--- config.mk ---
export PLATFORM = asap7
export DESIGN_NAME = pheap_level
export DESIGN_NICKNAME = d
export VERILOG_FILES = /design/src/rtl/pheap_level.sv
export SDC_FILE = /design/constraint.sdc
export NUM_CORES = 1
export LEC_CHECK = 0
export BUFFER_PORTS_ARGS = -buffer_cell BUFx2_ASAP7_75t_R
export CAP_MARGIN = 20
export CORE_MARGIN = 2.5
export CORE_UTILIZATION = 35
export CORNER = BC
export CTS_CLUSTER_DIAMETER = 50
export DETAILED_ROUTE_END_ITERATION = 10
export PLACE_DENSITY_LB_ADDON = 0.08
export SYNTH_ARGS = -nofsm -noshare
export SYNTH_HDL_FRONTEND = slang
export SYNTH_SLANG_ARGS = --single-unit
--- constraint.sdc ---
# times in ps, capacitances in fF
create_clock -name clk -period 680 [get_ports clk]
set_input_delay 0 -clock clk [delete_from_list [all_inputs] [get_ports clk]]
set_output_delay 0 -clock clk [all_outputs]
set_load 2 [all_outputs]
--- src/rtl/pheap_level.sv ---
// Pipelined heap priority queue: shared types and the generic level stage.
//
// pheapTypes holds the heap geometry and the key/value, entry, opcode and
// handshake types shared by every stage of the heap pipeline.
//
// pheap_level: intermediate/leaf stage for heap level LEV (root is level 1).
// Owns the 2^(LEV-1) nodes of its level and, on a hand-off from the level
// above, performs one LEQ sift-down step or one DEQ refill step on one node.
//   clk, rst_n         clock, asynchronous active-low reset
//   start, op, in      hand-off strobe, opcode and key/value from upstream
//   idx_in             node index targeted at this level
//   rd_pair            pair select for the upstream read port
//   rTopL, rTopR       combinational read of the selected node pair
//   rBotL, rBotR       children of the processed node, read from the level below
//   done               DONE / WAIT / NEXT_LEVEL
//   raddrBot, endPos   pair index and child side handed to the level below
//   out                key/value passed to the level below (LEQ)
//   ovf                one-cycle pulse when a leaf LEQ discards a key

package pheapTypes;
  localparam int unsigned LEVELS = 3;
  localparam int unsigned KEY_W  = 8;
  localparam int unsigned VAL_W  = 8;

  typedef struct packed {
    logic [KEY_W-1:0] key;
    logic [VAL_W-1:0] value;
  } kv_t;

  typedef struct packed {
    kv_t               kv;
    logic [LEVELS-1:0] capacity;
    logic              active;
  } entry_t;

  typedef enum logic {LEQ = 1'b0, DEQ = 1'b1} opcode_t;

  typedef enum logic [1:0] {DONE = 2'd0, WAIT = 2'd1, NEXT_LEVEL = 2'd2} done_t;

  localparam kv_t KV_EMPTY = '0;
endpackage

module pheap_level
  import pheapTypes::*;
#(
  parameter int unsigned  LEV = 2,
  localparam int unsigned NW  = LEV - 1,
  localparam int unsigned RPW = (NW > 1) ? NW - 1 : 1
) (
  input  logic          clk,
  input  logic          rst_n,
  input  logic          start,
  input  opcode_t       op,
  input  kv_t           in,
  input  logic [NW-1:0] idx_in,
  input  logic [RPW-1:0] rd_pair,
  output entry_t        rTopL,
  output entry_t        rTopR,
  input  entry_t        rBotL,
  input  entry_t        rBotR,
  output done_t         done,
  output logic [NW-1:0] raddrBot,
  output logic          endPos,
  output kv_t           out,
  output logic          ovf
);

  localparam int unsigned       Depth  = 1 << NW;
  localparam logic [LEVELS-1:0] CAP0   = LEVELS'((1 << (LEVELS - LEV + 1)) - 1);
  localparam bit                IsLeaf = (LEV == LEVELS);
  localparam entry_t RstEntry = '{kv: KV_EMPTY, capacity: CAP0, active: 1'b0};

  typedef enum logic {StIdle, StProc} state_e;

  state_e        state_q;
  opcode_t       op_q;
  kv_t           kv_q;
  logic [NW-1:0] idx_q;
  entry_t        mem_q [Depth];

  entry_t            n;
  entry_t            wr_entry;
  logic              wr_en;
  logic [LEVELS-1:0] cap_inc;
  logic              l_has_cap;
  logic              r_has_cap;
  logic [NW-1:0]     rd_l;
  logic [NW-1:0]     rd_r;

  // Pair addresses wrap mod 2^NW; at NW==1 this always selects nodes 0 and 1.
  assign rd_l  = NW'({rd_pair, 1'b0});
  assign rd_r  = NW'({rd_pair, 1'b1});
  assign rTopL = mem_q[rd_l];
  assign rTopR = mem_q[rd_r];

  always_comb begin
    n         = mem_q[idx_q];
    done      = DONE;
    endPos    = 1'b0;
    raddrBot  = '0;
    out       = KV_EMPTY;
    ovf       = 1'b0;
    wr_en     = 1'b0;
    wr_entry  = n;
    l_has_cap = (rBotL.capacity != '0);
    r_has_cap = (rBotR.capacity != '0);
    // Saturate before incrementing so an out-of-range capacity cannot wrap.
    cap_inc   = (n.capacity >= CAP0) ? CAP0 : n.capacity + 1'b1;

    unique case (state_q)
      StIdle: begin
        if (start) begin
          done = WAIT;
        end
      end
      StProc: begin
        raddrBot = idx_q;
        wr_en    = 1'b1;
        if (op_q == LEQ) begin
          if (!n.active) begin
            wr_entry.kv       = kv_q;
            wr_entry.capacity = n.capacity - 1'b1;
            wr_entry.active   = 1'b1;
          end else begin
            wr_entry.capacity = (n.capacity == '0) ? '0 : n.capacity - 1'b1;
            // Larger key stays here; a tie keeps the resident entry.
            if (kv_q.key > n.kv.key) begin
              wr_entry.kv = kv_q;
              out         = n.kv;
            end else begin
              out         = kv_q;
            end
            if (IsLeaf) begin
              ovf = 1'b1;
            end else begin
              done = NEXT_LEVEL;
              if (l_has_cap && r_has_cap) begin
                endPos = (rBotL.kv.key <= rBotR.kv.key) ? 1'b0 : 1'b1;
              end else if (l_has_cap) begin
                endPos = 1'b0;
              end else begin
                endPos = 1'b1;
              end
            end
          end
        end else begin
          wr_entry.capacity = cap_inc;
          if (rBotL.active && rBotR.active) begin
            done            = NEXT_LEVEL;
            wr_entry.active = 1'b1;
            if (rBotL.kv.key >= rBotR.kv.key) begin
              wr_entry.kv = rBotL.kv;
              endPos      = 1'b0;
            end else begin
              wr_entry.kv = rBotR.kv;
              endPos      = 1'b1;
            end
          end else if (rBotL.active) begin
            done            = NEXT_LEVEL;
            wr_entry.active = 1'b1;
            wr_entry.kv     = rBotL.kv;
            endPos          = 1'b0;
          end else if (rBotR.active) begin
            done            = NEXT_LEVEL;
            wr_entry.active = 1'b1;
            wr_entry.kv     = rBotR.kv;
            endPos          = 1'b1;
          end else begin
            wr_entry.kv     = KV_EMPTY;
            wr_entry.active = 1'b0;
          end
        end
      end
      default: ;
    endcase
  end

  always_ff @(posedge clk or negedge rst_n) begin
    if (!rst_n) begin
      state_q <= StIdle;
      op_q    <= LEQ;
      kv_q    <= KV_EMPTY;
      idx_q   <= '0;
      for (int i = 0; i < Depth; i++) begin
        mem_q[i] <= RstEntry;
      end
    end else begin
      unique case (state_q)
        StIdle: begin
          if (start) begin
            state_q <= StProc;
            op_q    <= op;
            kv_q    <= in;
            idx_q   <= idx_in;
          end
        end
        StProc:  state_q <= StIdle;
        default: state_q <= StIdle;
      endcase
      if (wr_en) begin
        mem_q[idx_q] <= wr_entry;
      end
    end
  end

endmodule

==> results.md, run 1 <==
* Status: finished, final reports clean
* Post-Route WL at 2070 µm
* CTS tree: built
* CP max stage delay at 104 ps
* # setup viols final at 0
* Max Buffers Root-to-Sink at 2
* Antenna-violating nets left at 0
* First-pass GRT wire length at 3100 µm
* Critical-path top delay cell: DFFASRHQNx1
* Clk slew on worst S/H paths at 15 ps
* Largest delay share family, worst path: simple AND/OR/NAND/NOR gates
* Max FO, Critical Path at 22
* Critical path endpoint category: primary output
* Nets@finish at 818
* Synth async-reset ratio at 1.00
* Via count at 5994
* Mapped Area at 64.0 µm²
* Input/output buffers at 120
* Initial core utilization at 0.360
* Largest area contributor in the netlist: DFFASRHQNx1
* Max_cap viols at 0
* Worst path buffer plus inverter count at 2
* Final Hold Viols at 0
* Root buf cell: BUFx4
* Share of layout cells above drive strength 1 at 0.464
* R2R depth at 9
* H-tree depth at 3
* Largest net degree at the start of global routing at 60
* Number of global-route vias before repair at 5676
* Clock Sink Count at 59
* Worst Hold Path Cells at 4
* Routed vias/inst at 6.99
* DRT Pass-1 Iters at 4
* Cells after Synth at 496
* Sequential fraction of the synthesis area at 0.350
* Crit Path Category: flop to primary output
* Drt initial violations at 129
* Wire length on M3 at 990 µm
* Die W at 18.5 µm
* Period utilization at 0.664
* Startpoint Class: flop
* Area growth syn-to-layout at 32.7%
* Top cells by count, synth: AO21x1, INVx1, DFFASRHQNx1
* Worst-margin pin slew at 221 ps
* DP Wirelength at 1540 µm
* Post-route cell area at 84.9 µm²
* Yosys reg bits at 59
* Most common cell on crit path: NAND2x1
* Peak VDD IR at 0.00215 V
* DIE AREA at 343 µm²
* Placed Area at 75.6 µm²
* Ys flop type: DFFASRHQNx1
* Synth cell types at 43
* Rel. slew slack at 0.310
* Core area at 178 µm²
* Hold buffer count at CTS at 103
* Post-route minimum period at 451 ps
* Fmax at 2220 MHz
* # rows at 49
* WP data arrival at 451 ps
* Global placement routability congestion at 0.568
* Average size of a mapped cell at 0.129 µm²
* Number of buffers created by CTS at 9
* Clock latency on the worst-skew pair at 46 ps
* Fillers at 1022
* Diode count at 0
* DRC at 0
* Synth area leaders: DFFASRHQNx1, AO21x1, AO221x1, OA211x2, INVx1
* Io pins at 123
* Yosys warns at 1
* Total power at 0.824 mW
* Worst path cell trace: INVx4, AO21x2, XNOR2x2, AND5x2, NAND3x1, NAND2x1, NAND2x1, OA211x2, BUFx2
* Power density over the cells at 9700 mW/mm²
* CP required at 680 ps
* Leak at 42.2 nW
* Max Slew Vio Count at 0
* Hold Path Class: primary input to flop
* GRT Overall Usage at 0.0714
* Die height at 18.5 µm
* WL M2 at 747 µm
* Most frequent cell after synthesis: AO21x1
* Total negative slack at 0 ps
* M4 wire len at 205 µm
* RSZ-0062 raised after global routing: no
* Post-route clock skew at 2.61 ps
* Postcts setup bufs at 0
* Final hold slack at 1.95 ps
* Critical Path Stages at 9
* Gr ovfl total at 0
* WL per Instance at 2.41 µm
* Share of the synthesized area in the top cell type at 0.350
* Post-CTS sizing at 0
-- per-layer routing --
metal  vias to the layer above  share of wire  track usage
M7                           -              0            0
M1                        2220              -            -
M5                           2          0.059       0.0281
M4                          90          0.099       0.0283
M6                           0              0            0
M3                         351           0.48        0.144
M2                        3331           0.36        0.147
-- through the flow --
| stage | utilization | setup WS [ps] | cells |
|---|---|---|---|
| 2_1_floorplan | - | 404 | 554 |
| 3_3_place_gp | 0.425 | 290 | 739 |
| 3_5_place_dp | 0.425 | 287 | 739 |
| 4_1_cts | 0.477 | 235 | 857 |
| 5_1_grt | 0.477 | 213 | 858 |
| 6_report | 0.477 | 229 | 858 |
-- worst min-delay path: stages --
cell and delay (ps):
BUFx2 13, AO221x1 18, BUFx2 13, AO221x1 16
-- cell usage in the layout (no fill, tap or decap), types with 3 or more instances in the layout --
cell type,n
AND2x2,33
AND3x1,21
AND4x1,3
AO21x1,79
AO221x1,32
AO22x1,16
AOI21x1,9
BUFx2,226
BUFx4,9
DFFASRHQNx1,59
INVx1,71
MAJx2,3
NAND2x1,26
NOR2x1,9
OA211x2,32
OA21x2,16
OA22x2,3
OAI21x1,3
OR2x2,5
OR3x1,5
TIEHIx1,59
XNOR2x2,10
-- where the power goes --
part	leakage, nW	switching [mW]	total [mW]	internal [mW]
Sequential	6.80	0.0352	0.221	0.186
Clock	1.35	0.0488	0.108	0.0589
Combinational	34.1	0.244	0.495	0.251
Total	42.2	0.328	0.824	0.496
-- area by class of cell --
type / count / area, µm² / share of cell area
tap: 98 / 2.86 / 0.0337
clock buffer: 14 / 1.65 / 0.0194
tie: 60 / 2.62 / 0.0309
sequential: 59 / 22.4 / 0.263
inverter: 73 / 3.25 / 0.0383
multi-input combinational: 328 / 35.7 / 0.420
timing repair buffer: 225 / 16.4 / 0.193
clock inverter: 1 / 0.0729 / 0.000859
-- final timing paths --
check                      startpoint   endpoint  slack, ps
min in group asynchronous       rst_n    kv_q[2]          8
hold / removal              rBotR[16]  mem_q[36]          2
setup / recovery                idx_q    out[10]        229
max in group asynchronous       rst_n   mem_q[1]        598
hold reg to reg               kv_q[7]    kv_q[7]         52
setup reg to reg                idx_q  mem_q[25]        276
-- sequential cells by signal (all words and copies together), names as in the netlist --
| signal | flops |
|---|---|
| op_q | 1 |
| state_q | 1 |
| idx_q | 1 |
| kv_q | 16 |
| mem_q | 40 |
-- logic make-up after synthesis --
logic type               count (synthesis)  share of synthesized area
AO/OA/AOI/OAI                          204                      0.363
XOR/XNOR                                12                     0.0303
adder cells (fa/ha/maj)                  3                    0.00615
buffers and inverters                  107                     0.0916
flip-flops                              59                      0.350
other                                    2                    0.00137
AND/OR/NAND/NOR                        109                      0.158
(Power assumes the default switching activity.)
==> run 2, diff against run 1 <==
clock period = 430 ps   (was 680 ps; I/O delays follow)
==> run 2 against run 1 <==
The run now ends with negative hold slack unresolved. Register-to-register slack lost 200 ps. Combinational power increased by 61%. Sequential share of layout area is 0.38 points lower. Utilization grew 0.70 points. Non-clock buffer count increased by 13. Sequential cell count unchanged. Wire length down 0.63%. Final cell count grew 1.6%. Critical path type unchanged.
==> results.md, run 2 (synthesis results as in run 1) <==
* Status: finished with violations
* Failing checks: negative hold slack
* Worst path cell trace: BUFx3, NAND2x1, OA21x2, XNOR2x1, AND5x2, NAND3x1, NAND2x1, NAND2x1, OA211x2, BUFx2
* M3 global-route usage at 0.146
* DP Wirelength at 1550 µm
* Startpoint Class: flop
* Routed vias/inst at 6.94
* Rel. slew slack at 0.277
* Commonest cells after routing, fill and taps aside: BUFx2, AO21x1, INVx1
* Clk slew on worst S/H paths at 17 ps
* Leak at 43.2 nW
* Drt initial violations at 152
* Critical-path top delay cell: DFFASRHQNx1
* Share of layout cells above drive strength 1 at 0.474
* Post-Route WL at 2050 µm
* CTS tree: built
* R2R Setup Slk at 75 ps
* Final Hold Viols at 1
* Number of global-route vias before repair at 5702
* Cell Count Post-Placement at 742
* Post-route clock skew at 3.19 ps
* First-pass GRT wire length at 3120 µm
* Max Buffers Root-to-Sink at 2
* Period utilization at 0.938
* Hold buffer count at CTS at 114
* DIE AREA at 343 µm²
* Clock Sink Count at 59
* Clock latency on the worst-skew pair at 48 ps
* Most common cell on crit path: NAND2x1
* Die height at 18.5 µm
* DRC at 0
* Number of flip-flops in the largest register at 40
* Io pins at 123
* Layout Cells excl Fill at 872
* Peak VDD IR at 0.00417 V
* M2 track utilization from global routing at 0.142
* Area growth syn-to-layout at 34.6%
* RSZ-0062 raised after global routing: no
* Reg with most FFs: mem_q
* Postcts setup bufs at 0
* Largest net degree at the start of global routing at 60
* Worst-margin pin slew at 231 ps
* CP required at 430 ps
* Post-route minimum period at 403 ps
* Input/output buffers at 120
* WL per Instance at 2.35 µm
* DRT Pass-1 Iters at 4
* Post-layout util at 0.484
* Post-CTS sizing at 0
* WP data arrival at 404 ps
* Die W at 18.5 µm
* Reg2Reg Launch Point: idx_q
* Via count at 6048
* Largest delay share family, worst path: simple AND/OR/NAND/NOR gates
* Fmax at 2480 MHz
* Gr ovfl total at 0
* GR Layer Usage M4 at 0.0351
* Most used routing layer: M3
* Diode count at 0
* Global placement routability congestion at 0.558
* Post-route cell area at 86.1 µm²
* Nets@finish at 831
* Regs by FF count: mem_q (40), kv_q (16)
* Total power at 1.33 mW
* Worst slack at placement at 85.8 ps
* Max_cap viols at 0
* Number of buffers created by CTS at 9
* # rows at 49
* # setup viols final at 0
* Hold Path Class: primary input to asynchronous set/reset pin
* Setup crit start: idx_q
* Final hold slack at -0.428 ps
* Root buf cell: BUFx4
* Final setup margin at 26.5 ps
* Total negative slack at 0 ps
* Fillers at 1026
* Core area at 178 µm²
* Max Slew Vio Count at 0
* Max FO, Critical Path at 17
* Antenna-violating nets left at 0
* Critical path endpoint category: primary output
* Placed Area at 75.9 µm²
* Crit Path Category: flop to primary output
* GRT Overall Usage at 0.0717
* Power density over the cells at 15500 mW/mm²
* Worst path buffer plus inverter count at 2
* H-tree depth at 3
* CP max stage delay at 69 ps
* Commonest non-fill, non-tap cell in the layout: BUFx2
* Initial core utilization at 0.360
[run 2: cell count changes in the layout (fill, tap and decap cells not counted), sizes merged]
cell  change
BUF      +11
INV       +3
[run 2: final cells by class]
class	instances	area (µm²)	share of cell area
Multi-Input combinational cell	328	35.7	0.414
Sequential cell	59	22.4	0.260
Timing Repair Buffer	238	17.4	0.202
Inverter	73	3.25	0.0377
Tap cell	98	2.86	0.0332
Tie cell	60	2.62	0.0305
Clock buffer	12	1.62	0.0188
Clock inverter	4	0.350	0.00406
[run 2: worst paths after layout]
kind	to	depth (start not counted)
max	out[10]	10
min	kv_q[1]	2
max reg2reg	mem_q[35]	10
min reg2reg	kv_q[7]	2
max in group asynchronous	mem_q[2]	2
min in group clk	mem_q[13]	4
[run 2: layer usage]
layer / wire length, µm / vias to the layer above
M7: 0 / -
M6: 0 / 0
M5: 121 / 2
M4: 213 / 84
M3: 993 / 379
M2: 723 / 3336
M1: - / 2247
[run 2: power by group]
group | switching [mW] | total [mW] | internal (mW)
sequential | 0.0522 | 0.346 | 0.294
combinational | 0.392 | 0.797 | 0.405
clock | 0.0897 | 0.192 | 0.103
==> run 3, diff against run 2 <==
--- a/config.mk
+++ b/config.mk
@@ -6,6 +6,6 @@
 export NUM_CORES = 1
 export LEC_CHECK = 0
+export ABC_AREA = 1
 export BUFFER_PORTS_ARGS = -buffer_cell BUFx2_ASAP7_75t_R
-export CAP_MARGIN = 20
 export CORE_MARGIN = 2.5
 export CORE_UTILIZATION = 35
==> constraint.sdc (replaced) <==
# times in ps, capacitances in fF
create_clock -name clk -period 430 [get_ports clk]
set_input_delay 43 -clock clk [delete_from_list [all_inputs] [get_ports clk]]
set_output_delay 43 -clock clk [all_outputs]
set_load 2 [all_outputs]
==> run 3 against run 2 <==
The run now ends clean. Synthesized cell count rose by 44%. Clock skew rose by 0.050 ps. Clock power fell by 11%. Critical path type unchanged. Critical endpoint is now out[0].
==> results.md, run 3 <==
* Status: finished, final reports clean
* Diode count at 0
* # rows at 55
* Post-route minimum period at 408 ps
* Rel. slew slack at 0.255
* Average size of a mapped cell at 0.114 µm²
* Largest net degree at the start of global routing at 60
* Share of the synthesized area in the top cell type at 0.274
* Worst path buffer plus inverter count at 6
* DRC at 0
* CP max stage delay at 44 ps
* Crit Path Category: flop to primary output
* Regs by FF count: mem_q (40), kv_q (16)
* Die W at 20.3 µm
* Layout Cells excl Fill at 984
* Core area at 226 µm²
* Post-CTS sizing at 0
* Reg with most FFs: mem_q
* Synth async-reset ratio at 1.00
* GRT Overall Usage at 0.0648
* Sw Ratio at 0.466
* WL M2 at 878 µm
* Ys flop type: DFFASRHQNx1
* Antenna-violating nets left at 0
* Cells after Synth at 715
* Part of the power in registers at 0.284
* DRT Pass-1 Iters at 3
* Via count at 6274
* Yosys reg bits at 59
* WL per Instance at 2.23 µm
* Largest area contributor in the netlist: DFFASRHQNx1
* Total negative slack at 0 ps
* Gr ovfl total at 0
* Internal at 0.591 mW
* Max FO, Critical Path at 37
* # setup viols final at 0
* Critical-path top delay cell: DFFASRHQNx1
* Clock Power Share at 0.155
* Max_cap viols at 0
* Die height at 20.3 µm
* Cell Count Post-Placement at 968
* Global placement routability congestion at 0.539
* DP Wirelength at 1700 µm
* Post-Route WL at 2190 µm
* Top cells by count, synth: AOI21x1, NAND2x1, INVx1
* Peak VDD IR at 0.00294 V
* DIE AREA at 411 µm²
* Routed vias/inst at 6.38
* Synth cell types at 31
* Final Hold Viols at 0
* Commonest cells after routing, fill and taps aside: AOI21x1, BUFx2, NAND2x1
* Number of global-route vias before repair at 6017
* Gate power share at 0.561
* Max Buffers Root-to-Sink at 2
* Clock Sink Count at 59
* RSZ-0062 raised after global routing: no
* Share of layout cells above drive strength 1 at 0.263
* Hold buffer count at CTS at 0
* Max Slew Vio Count at 0
* Critical path endpoint category: primary output
* Root buf cell: BUFx4
* Postcts setup bufs at 0
* CTS tree: built
* Startpoint Class: flop
* Post-route clock skew at 3.24 ps
* Hold_sp: in[2]
* Sequential fraction of the synthesis area at 0.274
* WP data arrival at 365 ps
* Final hold slack at 6.81 ps
* Reg2Reg Launch Point: idx_q
* Fillers at 1237
* Initial core utilization at 0.361
* Largest delay share family, worst path: buffers and inverters
* Input/output buffers at 120
* Wire length on M3 at 995 µm
* Nets@finish at 931
* Mapped Area at 81.6 µm²
* Clk slew on worst S/H paths at 17 ps
* Number of buffers created by CTS at 9
* Period utilization at 0.949
* Leak at 51.8 nW
* Hold Path Class: primary input to flop
* Worst path cell trace: BUFx6f, INVx8, NAND2x1, NAND3x1, INVx1, NOR2x1, NAND2x1, NOR2x1, NAND2x2, INVx2, NOR2x1, BUFx3, NAND2x1, OA211x2, BUFx2
* Clock latency on the worst-skew pair at 47 ps
* Power density over the cells at 11700 mW/mm²
* Psw at 0.516 mW
* Synth area leaders: DFFASRHQNx1, AOI21x1, NAND2x1, NOR2x1, INVx1
* H-tree depth at 3
* Setup crit start: idx_q
* Area growth syn-to-layout at 16.3%
* Number of flip-flops in the largest register at 40
* Post-layout util at 0.420
* Drt initial violations at 103
* First-pass GRT wire length at 3360 µm
* Fmax at 2450 MHz
* Yosys warns at 1
* Io pins at 123
* Most frequent cell after synthesis: AOI21x1
* M4 wire len at 233 µm
* CP required at 387 ps
* Worst-margin pin slew at 238 ps
[run 3: cell types whose count changed after synthesis, moves of 10 or more]
cell     previous run  this run
AOI21x1             9       121
NAND2x1            26       115
NOR2x1              9        87
INVx1              71       108
AO221x1            32         0
AO21x1             79        51
OAI21x1             3        30
AND3x1             21         7
AO22x1             16         2
OA211x2            32        18
OA21x2             16         6
XNOR2x2            10         0
[run 3: layer usage]
layer  global-route usage  part of all wire  vias to the layer above
M3                  0.124              0.45                      287
M5                 0.0186             0.039                        0
M4                 0.0316              0.11                       77
M6                      0                 0                        0
M7                      0                 0                        -
M1                      -                 -                     2506
M2                  0.142              0.40                     3404
[run 3: power groups by stage]
stage                     Sequential (mW)  Combinational (mW)  Clock (mW)
after floorplan                     0.307               0.511           0
after CTS                           0.315               0.631       0.174
after global routing                0.318               0.659       0.180
after global placement              0.319               0.618           0
final                               0.315               0.621       0.171
after detailed placement            0.320               0.628           0
[run 3: final cells by class]
cell class	instances	area [µm²]	share of cell area
Tie cell	60	2.62	0.0276
Tap cell	110	3.21	0.0338
Timing Repair Buffer	129	9.77	0.103
Sequential cell	59	22.4	0.236
Multi-Input combinational cell	500	50.3	0.530
Clock inverter	3	0.248	0.00261
Inverter	110	4.93	0.0519
Clock buffer	13	1.52	0.0160
[run 3: logic make-up (layout without fill, tap and decap cells)]
logic type / Yosys count / in the layout / share of synthesized area
adder cells (fa/ha/maj): 3 / 3 / 0.00482
flip-flops: 59 / 59 / 0.274
buffers and inverters: 154 / 255 / 0.109
AND/OR/NAND/NOR: 260 / 260 / 0.287
AO/OA/AOI/OAI: 230 / 230 / 0.310
other: 2 / 60 / 0.00107
XOR/XNOR: 7 / 7 / 0.0138
[run 3: stage by stage]
| step | power (mW) | cell area, µm² | worst slack, ps |
|---|---|---|---|
| after floorplan | 0.818 | 84.2 | 145 |
| after global placement | 0.937 | 92.9 | 81.2 |
| after detailed placement | 0.949 | 93.2 | 79.6 |
| after CTS | 1.12 | 95.0 | 24.9 |
| after global routing | 1.16 | 95.0 | 5.78 |
| final | 1.11 | 95.0 | 21.8 |
[run 3: final timing paths]
check / slack (ps) / endpoint / depth (start not counted)
setup / recovery: 22 / out[0] / 15
hold / removal: 7 / kv_q[2] / 2
setup reg to reg: 86 / mem_q[6] / 14
hold reg to reg: 51 / mem_q[32] / 3
max in group asynchronous: 297 / mem_q[2] / 1
min in group asynchronous: 26 / kv_q[9] / 1
